==> config.mk <==
export PLATFORM = asap7
export DESIGN_NAME = rv64g_l2_line_seq
export DESIGN_NICKNAME = d
export VERILOG_FILES = /design/src/rtl/rv64g_l2_line_seq.sv
export SDC_FILE = /design/constraint.sdc
export NUM_CORES = 1
export LEC_CHECK = 0
export ABC_AREA = 1
export BUFFER_PORTS_ARGS = -buffer_cell BUFx4_ASAP7_75t_R
export CAP_MARGIN = 0
export CORE_AREA = 1 1 16.8 17
export CORNER = TC
export DETAILED_ROUTE_END_ITERATION = 6
export DIE_AREA = 0 0 17.8 18
export PLACE_DENSITY = 0.65
export SETUP_SLACK_MARGIN = 2.0
export SYNTH_ARGS = -nofsm -noshare
export SYNTH_HDL_FRONTEND = slang
export SYNTH_SLANG_ARGS = --single-unit
==> constraint.sdc <==
# times in ps, capacitances in fF
create_clock -name clk_i -period 350 [get_ports clk_i]
set_input_delay 0 -clock clk_i [delete_from_list [all_inputs] [get_ports clk_i]]
set_output_delay 0 -clock clk_i [all_outputs]
set_load 1 [all_outputs]
==> src/rtl/rv64g_l2_line_seq.sv <==
// rtl/rv64g_l2_line_seq.sv - L2 line-transfer sequencer (refill/evict), optional L2_SEQ_CRIT_WORD_EN
module rv64g_l2_line_seq #(
  parameter int WORDS = 8,
  parameter int TAG_W = 50
) (
  input  logic                     clk_i,
  input  logic                     rst_ni,
  input  logic                     fill_req_i,
  input  logic [7:0]               fill_index_i,
  input  logic [3:0]               fill_way_i,
  input  logic [TAG_W-1:0]         fill_tag_i,
`ifdef L2_SEQ_CRIT_WORD_EN
  input  logic [$clog2(WORDS)-1:0] fill_word_i,
`endif
  output logic                     fill_gnt_o,
  input  logic                     fill_valid_i,
  input  logic [63:0]              fill_data_i,
  output logic                     fill_ready_o,
  input  logic                     evict_req_i,
  input  logic [7:0]               evict_index_i,
  input  logic [3:0]               evict_way_i,
  output logic                     evict_gnt_o,
  output logic                     evict_valid_o,
  output logic [63:0]              evict_data_o,
  output logic [TAG_W-1:0]         evict_tag_o,
  output logic                     evict_last_o,
  input  logic                     evict_ready_i,
  output logic                     done_o,
  output logic                     done_evict_o,
  output logic                     busy_o,
  output logic [7:0]               arr_index_o,
  output logic [$clog2(WORDS)-1:0] arr_word_sel_o,
  output logic [3:0]               arr_way_sel_o,
  output logic                     arr_data_we_o,
  output logic                     arr_tag_we_o,
  output logic [7:0]               arr_be_o,
  output logic [TAG_W-1:0]         arr_tag_o,
  output logic [63:0]              arr_wdata_o,
  input  logic [63:0]              arr_rdata_i,
  input  logic [TAG_W-1:0]         arr_tag_i
);

  localparam int CW = $clog2(WORDS);

  typedef enum logic [1:0] {
    IDLE     = 2'd0,
    FILL     = 2'd1,
    FILL_TAG = 2'd2,
    EVICT    = 2'd3
  } state_t;

  state_t           state_q, state_d;
  logic [CW-1:0]    word_q;
  logic [CW-1:0]    start_q;
  logic [CW-1:0]    word_nxt;
  logic [CW-1:0]    fill_start;
  logic [7:0]       index_q;
  logic [3:0]       way_q;
  logic [TAG_W-1:0] tag_q;
  logic             rr_q;
  logic             beat_adv;
  logic             last_beat;

`ifdef L2_SEQ_CRIT_WORD_EN
  assign fill_start = fill_word_i;
`else
  assign fill_start = '0;
`endif

  // The line is complete when the next word would wrap back to the start word,
  // so the beat count is always WORDS whatever word the transfer began at.
  assign word_nxt  = word_q + 1'b1;
  assign last_beat = (word_nxt == start_q);

  assign busy_o        = (state_q != IDLE);
  assign arr_index_o   = index_q;
  assign arr_way_sel_o = way_q;

  // Next-state, arbitration and array/stream outputs; reset low masks everything so
  // an aborted transfer cannot issue one more write in the reset cycle.
  always_comb begin
    state_d        = state_q;
    fill_gnt_o     = 1'b0;
    evict_gnt_o    = 1'b0;
    fill_ready_o   = 1'b0;
    evict_valid_o  = 1'b0;
    evict_data_o   = '0;
    evict_tag_o    = '0;
    evict_last_o   = 1'b0;
    done_o         = 1'b0;
    done_evict_o   = 1'b0;
    arr_word_sel_o = '0;
    arr_data_we_o  = 1'b0;
    arr_tag_we_o   = 1'b0;
    arr_be_o       = '0;
    arr_tag_o      = '0;
    arr_wdata_o    = '0;
    beat_adv       = 1'b0;
    if (rst_ni) begin
      case (state_q)
        IDLE: begin
          // rr_q=0 favours refill when both sides are waiting
          if (fill_req_i && (!evict_req_i || !rr_q)) begin
            fill_gnt_o = 1'b1;
            state_d    = FILL;
          end else if (evict_req_i) begin
            evict_gnt_o = 1'b1;
            state_d     = EVICT;
          end
        end
        FILL: begin
          fill_ready_o   = 1'b1;
          arr_word_sel_o = word_q;
          if (fill_valid_i) begin
            arr_data_we_o = 1'b1;
            arr_be_o      = 8'hFF;
            arr_wdata_o   = fill_data_i;
            beat_adv      = 1'b1;
            if (last_beat) state_d = FILL_TAG;
          end
        end
        FILL_TAG: begin
          arr_tag_we_o = 1'b1;
          arr_tag_o    = tag_q;
          done_o       = 1'b1;
          state_d      = IDLE;
        end
        EVICT: begin
          evict_valid_o  = 1'b1;
          evict_data_o   = arr_rdata_i;
          evict_tag_o    = arr_tag_i;
          evict_last_o   = last_beat;
          arr_word_sel_o = word_q;
          if (evict_ready_i) begin
            beat_adv = 1'b1;
            if (last_beat) begin
              done_o       = 1'b1;
              done_evict_o = 1'b1;
              state_d      = IDLE;
            end
          end
        end
        default: state_d = IDLE;
      endcase
    end
  end

  // State, latched request arguments, word counter and round-robin pointer.
  always_ff @(posedge clk_i) begin
    if (!rst_ni) begin
      state_q <= IDLE;
      word_q  <= '0;
      start_q <= '0;
      index_q <= '0;
      way_q   <= '0;
      tag_q   <= '0;
      rr_q    <= 1'b0;
    end else begin
      state_q <= state_d;
      if (fill_gnt_o) begin
        index_q <= fill_index_i;
        way_q   <= fill_way_i;
        tag_q   <= fill_tag_i;
        start_q <= fill_start;
        word_q  <= fill_start;
        rr_q    <= 1'b1;
      end else if (evict_gnt_o) begin
        index_q <= evict_index_i;
        way_q   <= evict_way_i;
        start_q <= '0;
        word_q  <= '0;
        rr_q    <= 1'b0;
      end else if (beat_adv) begin
        word_q <= word_nxt;
      end
    end
  end

endmodule
; ---- Word-level counts from Yosys, hierarchy flattened
; Index checks and enable logic that the tools add are counted.
[word_totals]
register_bits = 68
in_bits = 258
out_inout_bits = 261
[op_classes]
n_addsub = 1
eq_ne = 8
muxes = 54
bitwise_logic = 1
reduce_logical = 11
[op_table]
columns = op, n
row1 = $mux W64, 5
row2 = $mux W50, 4
row3 = $mux W8, 5
row4 = $mux W1, 27
row5 = $mux W2, 6
row6 = $mux W4, 2
row7 = $ne A2 B2 Y1 const B, 4
row8 = $pmux W2 S4, 1
row9 = $mux W3, 2
row10 = $reduce_and A5 Y1, 1
row11 = $eq A2 B2 Y1 const B, 2
row12 = $pmux W1 S2, 2
row13 = $reduce_bool A2 Y1, 2
row14 = $add A3 B1 Y3 const B, 1
row15 = $logic_not A3 Y1, 1
row16 = $ne A3 B3 Y1 const B, 1
row17 = $reduce_or A3 Y1, 1
row18 = $eq A2 B1 Y1 const B, 1
row19 = $logic_not A1 Y1, 2
row20 = $logic_not A2 Y1, 1
row21 = $reduce_or A2 Y1, 1
row22 = $logic_and A1 B1 Y1, 1
row23 = $logic_or A1 B1 Y1, 1
row24 = $not A1 Y1, 1

; ---- Logic depth before layout (Yosys ltp)
; Gate-level depths: netlist of the first run.
[logic_depth]
ltp_word = 8
mapped_depth = 8
ltp_nobuf = 6

; ---- Least setup slack after synthesis of the first run
; OpenSTA, ideal clock, no wires.
[synth_timing]
path_type = reg-to-output
start = register state_q[1]
end = output port arr_be_o[0]
arrival_time_ps = 239.7
slack_ps = 110.3
path_stages_with_launch = 7
n_path_buf = 3
cell_sequence = DFFHQNx1 > INVx1 > NOR2x1 > BUFx3 > BUFx6f > AND2x2 > BUFx2
[synth_via]
elab_chain_cells = 3
[synth_lines]
columns = element, line
row1 = start: declaration, 52  ; state_t state_q, state_d;
row2 = start signal: assignment, 159  ; state_q <= state_d;
row3 = $eq A2 B1 Y1, 100  ; case (state_q)
row4 = $mux W8, 100
row5 = $mux W8, 99  ; if (rst_ni) begin
row6 = end: declaration, 36  ; output logic [7:0] arr_be_o,
; Every way passes these cells.

; ---- Final worst setup path of the first run
[layout_timing]
start = register state_q[1]
end = output port arr_tag_o[49]
[layout_via]
elab_chain_cells = 3
[layout_lines]
columns = element, line
row1 = $eq A2 B2 Y1, 100
row2 = $mux W50, 100
row3 = $mux W50, 99
row4 = end: declaration, 37  ; output logic [TAG_W-1:0] arr_tag_o,
; Every way passes these cells.

==> impl_metrics.env, run 1 <==
export IMPL_rows=58
export IMPL_start_util_pct=28.1
export IMPL_yosysTopAreaCellShare_pct=28.5
export IMPL_hpwl_um=2810
export IMPL_postRouteWirelength_um=3390
export IMPL_final_cell_mix="BUFx4 (527), BUFx2 (225), AND2x2 (118)"
export IMPL_synth_seq_cells=68
export IMPL_cts_buffers=9
export IMPL_grt_start_max_net_pins=68
export IMPL_status="finished, final reports clean"
export IMPL_drive_gt1_share_pct=70.3
export IMPL_post_drt_wl_per_cell_um=2.41
export IMPL_grt_pass1_vias=8154
export IMPL_cts_root_buf="BUFx4"
export IMPL_crit_type="flip-flop to primary output"
export IMPL_diodes=0
export IMPL_arrival_ps=332
export IMPL_overflow=0
export IMPL_dr_pass1_iters=4
export IMPL_end_kind="primary output"
export IMPL_fillCellCount=1325
export IMPL_hold_ws_ps=2.65
export IMPL_fin_skew_ps=3.38
export IMPL_tightest_slew_ps=149
export IMPL_cap_violations=0
export IMPL_cp_max_fo=23
export IMPL_post_route_period_util_pct=94.9
export IMPL_die_y_um=18
export IMPL_dp_cells=1163
export IMPL_cts_tree="built"
export IMPL_netlist_cell_type_count=24
export IMPL_p_leak_nw=165
export IMPL_cellPowerDensity_nw_per_um2=5600
export IMPL_ant_nets=0
export IMPL_area_growth_pct=100
export IMPL_multi_input_area_um2=41.4
export IMPL_hold_viol_final=0
export IMPL_post_route_drc_count=0
export IMPL_start_kind="flip-flop"
export IMPL_syn_nets=838
export IMPL_clkLatencyLatePin_ps=63
export IMPL_syn_avg_cell_area_um2=0.120
export IMPL_clock_sinks=68
export IMPL_slew_headroom_pct=53.3
export IMPL_finalMaxSlewViolations=0
export IMPL_place_congestion=0.606
export IMPL_setup_viol=0
export IMPL_yosysWarnings=1
export IMPL_nets=1544
export IMPL_io_pins=519
export IMPL_coreArea_um2=247
export IMPL_final_common_cell="BUFx4"
export IMPL_synth_largest_area_cell="DFFHQNx1"
export IMPL_clk_path_buf_depth=2
export IMPL_htreeDepth=3
export IMPL_grt_usage_pct=12.4
export IMPL_final_min_clock_period_ps=332
export IMPL_hold_class="primary input to flip-flop"
export IMPL_dieArea_um2=320
export IMPL_drt_iter0_drc=130
export IMPL_peakVddDrop_v=0.00267
export IMPL_regArea_um2=19.9
export IMPL_layout_cells_non_filler=1407
export IMPL_die_x_um=17.8
export IMPL_viasPerCell=5.86
export IMPL_cts_reportedPaths_clkPinSlew_ps=24
export IMPL_timing_fmax_mhz=3010
export IMPL_rsz0062_at_grt="no"
export IMPL_crit_required_ps=350
export IMPL_finalSetupTns_ps=0
export IMPL_seq_area_frac_synth_pct=28.5
export IMPL_grt_pass1_wl_um=4850
export IMPL_vias=8248
export IMPL_synthTopCellsByArea="DFFHQNx1 (29%), AND2x2 (15%), OAI21x1 (13%), AOI21x1 (9.4%), NOR2x1 (9.2%)"
export IMPL_port_buffers=518
export IMPL_synthesis_area_um2=69.5
export IMPL_syn_inst=580
registers in the layout (all words and copies together) (netlist names):
signal,count
arr_index_o,8
arr_way_sel_o,4
rr_q,1
state_q,2
tag_q,50
word_q,3
what timing repair did:
action                     4_1_cts  5_1_grt
setup buffers                    0        3
setup endpoints to repair       76      119
hold endpoints to repair        65        0
hold buffers                   225        0
gates resized for setup          2        4
layout make-up:
| cell class | instances | area share, % |
|---|---|---|
| timing repair buffer | 757 | 51.1 |
| multi-input combinational | 422 | 29.8 |
| sequential | 68 | 14.3 |
| tap | 116 | 2.43 |
| clock buffer | 11 | 1.12 |
| inverter | 28 | 0.954 |
| clock inverter | 5 | 0.346 |
path summary, 6_finish.rpt:
kind                            from                      end  slack [ps]  cells past startpoint
max          state_q[1]$_SDFFE_PN0P_            arr_tag_o[49]          18                      6
min                      evict_req_i  state_q[0]$_SDFFE_PN0P_           3                      5
max reg2reg  state_q[0]$_SDFFE_PN0P_    tag_q[8]$_SDFFE_PN0P_          62                      8
min reg2reg   tag_q[38]$_SDFFE_PN0P_   tag_q[38]$_SDFFE_PN0P_          54                      1
through the flow:
step | cell area, µm² | worst slack, ps | util [%] | power (W)
global placement | 120 | 61.7 | 48.6 | 0.000543
floorplan | 69.5 | 110 | - | 0.000426
finish | 139 | 17.9 | 56.3 | 0.000778
global route | 139 | 4.58 | 56.3 | 0.000802
detailed placement | 120 | 56.6 | 48.6 | 0.000544
CTS | 139 | 7.04 | 56.1 | 0.000776
layer usage:
layer / wire length [µm] / GRT usage [%] / vias to the layer above
M1: - / - / 3273
M2: 1050 / 22.6 / 3970
M3: 1360 / 21.5 / 691
M4: 592 / 10.3 / 310
M5: 376 / 7.42 / 4
M6: 2 / 0 / 0
M7: 0 / 0 / -
power by group:
| group | total, W | switching, W | internal (W) |
|---|---|---|---|
| registers | 0.000280 | 0.0000170 | 0.000263 |
| clock network | 0.000191 | 0.0000960 | 0.0000946 |
| logic | 0.000308 | 0.000127 | 0.000181 |
cell families after synthesis:
logic type      Yosys count  synth area share [%]
compound gates          138                  23.0
xor+xnor                  1                 0.231
buf+inv                  90                  11.9
flops                    68                  28.5
simple gates            283                  36.3
cell usage after synthesis:
cell and count:
AND2x2 118, AO21x1 3, NOR2x1 73, NAND3x1 1, BUFx2 24, AND3x1 67
OA21x2 1, BUFx12f 6, INVx1 23, XOR2x2 1, BUFx4f 1, NAND2x1 17
NOR2x2 1, AND2x4 1, NAND2x2 3, INVx2 4, BUFx3 17, AOI21x1 56
INVx3 1, OAI21x1 78, BUFx6f 14, OR3x1 1, DFFHQNx1 68, NOR3x1 1
worst max-delay path, stage by stage, from the launching register on:
cell	delay [ps]
DFFHQNx2	79
INVx2	30
AND3x1	42
INVx2	13
BUFx3	49
NOR2x1	23
BUFx4	30
(Power assumes the default switching activity.)
==> inputs of run 2 (changes only) <==
--- a/config.mk
+++ b/config.mk
@@ -13,6 +13,7 @@
 export DETAILED_ROUTE_END_ITERATION = 6
 export DIE_AREA = 0 0 17.8 18
 export PLACE_DENSITY = 0.65
+export REMOVE_ABC_BUFFERS = 1
 export SETUP_SLACK_MARGIN = 2.0
 export SYNTH_ARGS = -nofsm -noshare
 export SYNTH_HDL_FRONTEND = slang
==> impl_metrics.env, run 2 (synthesis results as in run 1) <==
export IMPL_post_route_period_util_pct=96.2
export IMPL_cts_tree="built"
export IMPL_reg2reg_from="state_q[0]$_SDFFE_PN0P_"
export IMPL_grt_pass1_wl_um=4650
export IMPL_post_drt_wl_per_cell_um=2.28
export IMPL_crit_type="flip-flop to primary output"
export IMPL_largest_register_ff_count=50
export IMPL_finalSetupTns_ps=0
export IMPL_cts_buffers=9
export IMPL_arrival_ps=337
export IMPL_reg2reg_setup_slack_ps=38
export IMPL_area_growth_pct=99.5
export IMPL_drive_gt1_share_pct=70.1
export IMPL_cp_max_fo=47
export IMPL_port_buffers=518
export IMPL_peakVddDrop_v=0.00223
export IMPL_cts_root_buf="BUFx4"
export IMPL_final_min_clock_period_ps=337
export IMPL_cts_reportedPaths_clkPinSlew_ps=23
export IMPL_viasPerCell=5.83
export IMPL_rsz0062_at_grt="yes"
export IMPL_grt_pass1_vias=8068
export IMPL_die_y_um=18
export IMPL_cap_violations=0
export IMPL_post_route_drc_count=0
export IMPL_fin_total_pwr_w=0.000767
export IMPL_grt_start_max_net_pins=61
export IMPL_io_pins=519
export IMPL_finalMaxSlewViolations=0
export IMPL_hold_viol_final=0
export IMPL_postRouteWirelength_um=3200
export IMPL_fin_util_pct=56.1
export IMPL_status="finished, final reports clean"
export IMPL_clock_sinks=68
export IMPL_vias=8179
export IMPL_die_x_um=17.8
export IMPL_nets=1541
export IMPL_hold_class="primary input to flip-flop"
export IMPL_start_kind="flip-flop"
export IMPL_place_congestion=0.579
export IMPL_grt_usage_pct=11.7
export IMPL_hpwl_um=2630
export IMPL_clkLatencyLatePin_ps=63
export IMPL_dieArea_um2=320
export IMPL_final_cell_mix="BUFx4 (527), BUFx2 (223), AND2x2 (118)"
export IMPL_fin_skew_ps=4.75
export IMPL_overflow=0
export IMPL_fillCellCount=1319
export IMPL_slew_headroom_pct=20.6
export IMPL_end_kind="primary output"
export IMPL_final_common_cell="BUFx4"
export IMPL_dr_pass1_iters=4
export IMPL_hold_ws_ps=2.34
export IMPL_ant_nets=0
export IMPL_setup_viol=0
export IMPL_rows=58
export IMPL_diodes=0
export IMPL_tightest_slew_ps=254
export IMPL_drt_iter0_drc=108
export IMPL_timing_fmax_mhz=2970
export IMPL_htreeDepth=3
export IMPL_clk_path_buf_depth=2
export IMPL_top_register="tag_q"
export IMPL_crit_required_ps=350
export IMPL_cellPowerDensity_nw_per_um2=5530
export IMPL_hp_start="fill_tag_i[15]"
export IMPL_p_leak_nw=165
export IMPL_critPathLaunch="state_q[0]$_SDFFE_PN0P_"
export IMPL_start_util_pct=28.1
export IMPL_coreArea_um2=247
-- run 2: power breakdown --
| group | switching [W] | internal [W] | total [W] |
|---|---|---|---|
| Clock | 0.0000900 | 0.0000904 | 0.000180 |
| Sequential | 0.0000180 | 0.000263 | 0.000281 |
| Combinational | 0.000124 | 0.000182 | 0.000306 |
| Total | 0.000232 | 0.000535 | 0.000767 |
-- run 2: final cells by class --
class,count,area [µm²],share of cell area (%)
repair buffers,754,70.7,51.0
multi-input cells,422,41.3,29.8
flip-flops and latches,68,19.9,14.3
well taps,116,3.38,2.44
clock buffers,12,1.59,1.15
inverters,28,1.34,0.968
clock inverters,4,0.335,0.242
-- run 2: through the flow --
step / instances / setup slack [ps] / cell area, µm²
after global placement: 1163 / 60.3 / 120
after global routing: 1404 / 1.72 / 139
after detailed placement: 1163 / 54.8 / 120
after floorplan: 518 / -140 / 62.5
final: 1404 / 13.4 / 139
after CTS: 1402 / 4.76 / 138
-- run 2: worst paths after layout --
kind              cells after the start                endpoint
hold / removal                        5  tag_q[15]$_SDFFE_PN0P_
setup / recovery                      6         arr_wdata_o[42]
setup reg to reg                      8   tag_q[4]$_SDFFE_PN0P_
hold reg to reg                       1  tag_q[10]$_SDFFE_PN0P_
-- run 2: repair_timing --
item                                   CTS  global route
setup buffers                            0             2
endpoints found under the hold margin   66             0
setup endpoints to repair               86            69
gates resized for setup                  5             2
hold buffers                           223             0
-- run 2: critical path, cell delays in order (launching register included) --
cell	delay [ps]
DFFHQNx2	79
INVx2	22
NAND2x2	22
NOR2x1	21
BUFx5	46
AND3x1	40
BUFx4	25
-- run 2: per-layer routing --
metal	vias to the layer above	wire length, µm	track usage, %
M6	0	0	0
M2	3955	1020	21.7
M5	0	388	7.73
M1	3267	-	-
M3	656	1270	20.0
M7	-	0	0
M4	301	524	9.14
==> inputs of run 3 (changes only) <==
--- a/config.mk
+++ b/config.mk
@@ -15,6 +15,7 @@
 export PLACE_DENSITY = 0.65
 export REMOVE_ABC_BUFFERS = 1
 export SETUP_SLACK_MARGIN = 2.0
+export SLEW_MARGIN = 20
 export SYNTH_ARGS = -nofsm -noshare
 export SYNTH_HDL_FRONTEND = slang
 export SYNTH_SLANG_ARGS = --single-unit
==> constraint.sdc (replaced) <==
# times in ps, capacitances in fF
create_clock -name clk_i -period 350 [get_ports clk_i]
set_input_delay 70 -clock clk_i [delete_from_list [all_inputs] [get_ports clk_i]]
set_output_delay 70 -clock clk_i [all_outputs]
set_load 1 [all_outputs]
==> impl_metrics.env, run 3 (synthesis results as in run 1) <==
export IMPL_status="finished, final reports clean"
export IMPL_hold_viol_final=0
export IMPL_path_delay_family="buffers and inverters"
export IMPL_postCtsHoldBufs=0
export IMPL_regArea_um2=19.8
export IMPL_cellPowerDensity_nw_per_um2=5890
export IMPL_finalMaxSlewViolations=0
export IMPL_post_route_drc_count=0
export IMPL_start_util_pct=28.1
export IMPL_grt_pass1_vias=7006
export IMPL_die_x_um=17.8
export IMPL_overflow=0
export IMPL_crit_required_ps=280
export IMPL_arrival_ps=280
export IMPL_grtUsagem4_pct=9.02
export IMPL_hold_ws_ps=34.0
export IMPL_start_kind="flip-flop"
export IMPL_fillCellCount=1271
export IMPL_crit_slowest_cell="DFFHQNx1"
export IMPL_vias=7502
export IMPL_io_pins=519
export IMPL_coreArea_um2=247
export IMPL_dieArea_um2=320
export IMPL_die_y_um=18
export IMPL_reg2reg_setup_slack_ps=33
export IMPL_finalSetupTns_ps=0
export IMPL_crit_buf_inv=5
export IMPL_cts_buffers=9
export IMPL_cts_reportedPaths_clkPinSlew_ps=24
export IMPL_post_drt_wl_per_cell_um=2.64
export IMPL_area_growth_pct=95.4
export IMPL_end_kind="primary output"
export IMPL_htreeDepth=3
export IMPL_tightest_slew_ps=195
export IMPL_drt_iter0_drc=92
export IMPL_clkLatencyLatePin_ps=62
export IMPL_port_buffers=518
export IMPL_clk_path_buf_depth=2
export IMPL_final_cell_mix="BUFx4 (442), OAI21x1 (78), AND2x2 (73)"
export IMPL_diodes=0
export IMPL_grt_usage_pct=11.2
export IMPL_ant_nets=0
export IMPL_postRouteWirelength_um=3220
export IMPL_cts_root_buf="BUFx4"
export IMPL_final_common_cell="BUFx4"
export IMPL_rsz0062_at_grt="yes"
export IMPL_grt_busiest_layer="M2"
export IMPL_use_m2_pct=21.5
export IMPL_drive_gt1_share_pct=66.0
export IMPL_cp_max_fo=12
export IMPL_hpwl_um=2610
export IMPL_slew_headroom_pct=39.1
export IMPL_multi_input_area_um2=44.8
export IMPL_hold_class="primary input to flip-flop"
export IMPL_grt_start_max_net_pins=101
export IMPL_viasPerCell=6.15
export IMPL_grt_pass1_wl_um=4370
export IMPL_p_leak_nw=182
export IMPL_setup_viol=0
export IMPL_post_route_period_util_pct=100
export IMPL_timing_fmax_mhz=2860
export IMPL_cts_tree="built"
export IMPL_grt_use_m3_pct=17.6
export IMPL_rows=58
export IMPL_crit_type="flip-flop to primary output"
export IMPL_slowest_delay_ps=56
export IMPL_largest_register_ff_count=50
export IMPL_cp_cell_sequence="BUFx3 > INVx3 > NAND2x2 > NOR2x2 > BUFx6f > BUFx12f > AND3x1 > BUFx4"
export IMPL_place_congestion=0.587
export IMPL_top_register="tag_q"
export IMPL_nets=1356
export IMPL_final_min_clock_period_ps=350
export IMPL_clock_sinks=68
export IMPL_dr_pass1_iters=3
export IMPL_cap_violations=0
export IMPL_fin_skew_ps=3.64
export IMPL_peakVddDrop_v=0.00225
[run 3: worst paths after layout]
kind                                 from                      to  cells past startpoint
setup / recovery  state_q[0]$_SDFFE_PN0P_          arr_wdata_o[2]                      8
hold reg to reg    tag_q[14]$_SDFFE_PN0P_  tag_q[14]$_SDFFE_PN0P_                      1
setup reg to reg  state_q[0]$_SDFFE_PN0P_  tag_q[44]$_SDFFE_PN0P_                      8
hold / removal              fill_tag_i[2]   tag_q[2]$_SDFFE_PN0P_                      3
[run 3: power by group]
part / switching [W] / total, W / internal [W]
registers: 0.0000166 / 0.000279 / 0.000263
logic: 0.000125 / 0.000298 / 0.000173
clock network: 0.0000852 / 0.000222 / 0.000137
[run 3: per-stage QoR]
step / instances / total power, W / cell area [µm²] / utilization, % / setup slack [ps]
CTS: 1206 / 0.000778 / 127 / 51.5 / -3.22
detailed placement: 1172 / 0.000549 / 121 / 49.1 / 15.3
floorplan: 518 / 0.000397 / 62.5 / - / -163
global placement: 1172 / 0.000548 / 121 / 49.1 / 17.4
global route: 1219 / 0.000822 / 136 / 55.0 / -12.2
finish: 1219 / 0.000799 / 136 / 55.0 / 0.0654
[run 3: repair_timing]
item,4_1_cts,5_1_grt
pin swaps,1,26
gates resized for setup,52,198
setup endpoints to repair,219,233
cloned,6,10
setup buffers,12,3
hold endpoints to repair,0,0
[run 3: metal layers]
metal | wire (µm) | vias to the layer above
M1 | - | 2897
M2 | 1060 | 3618
M3 | 1240 | 675
M4 | 517 | 312
M5 | 399 | 0
M6 | 0 | 0
M7 | 0 | -
[run 3: tightest hold or removal path, delay by kind of cell]
kind	cells	cell delay, ps
AO/OA/AOI/OAI	2	20
buffers and inverters	1	22
[run 3: cell type report]
class,count,area share [%]
inverters,28,1.06
flip-flops and latches,68,14.6
clock buffers,16,1.82
repair buffers,568,47.0
repair inverters,1,0.0322
well taps,116,2.49
multi-input cells,422,33.0
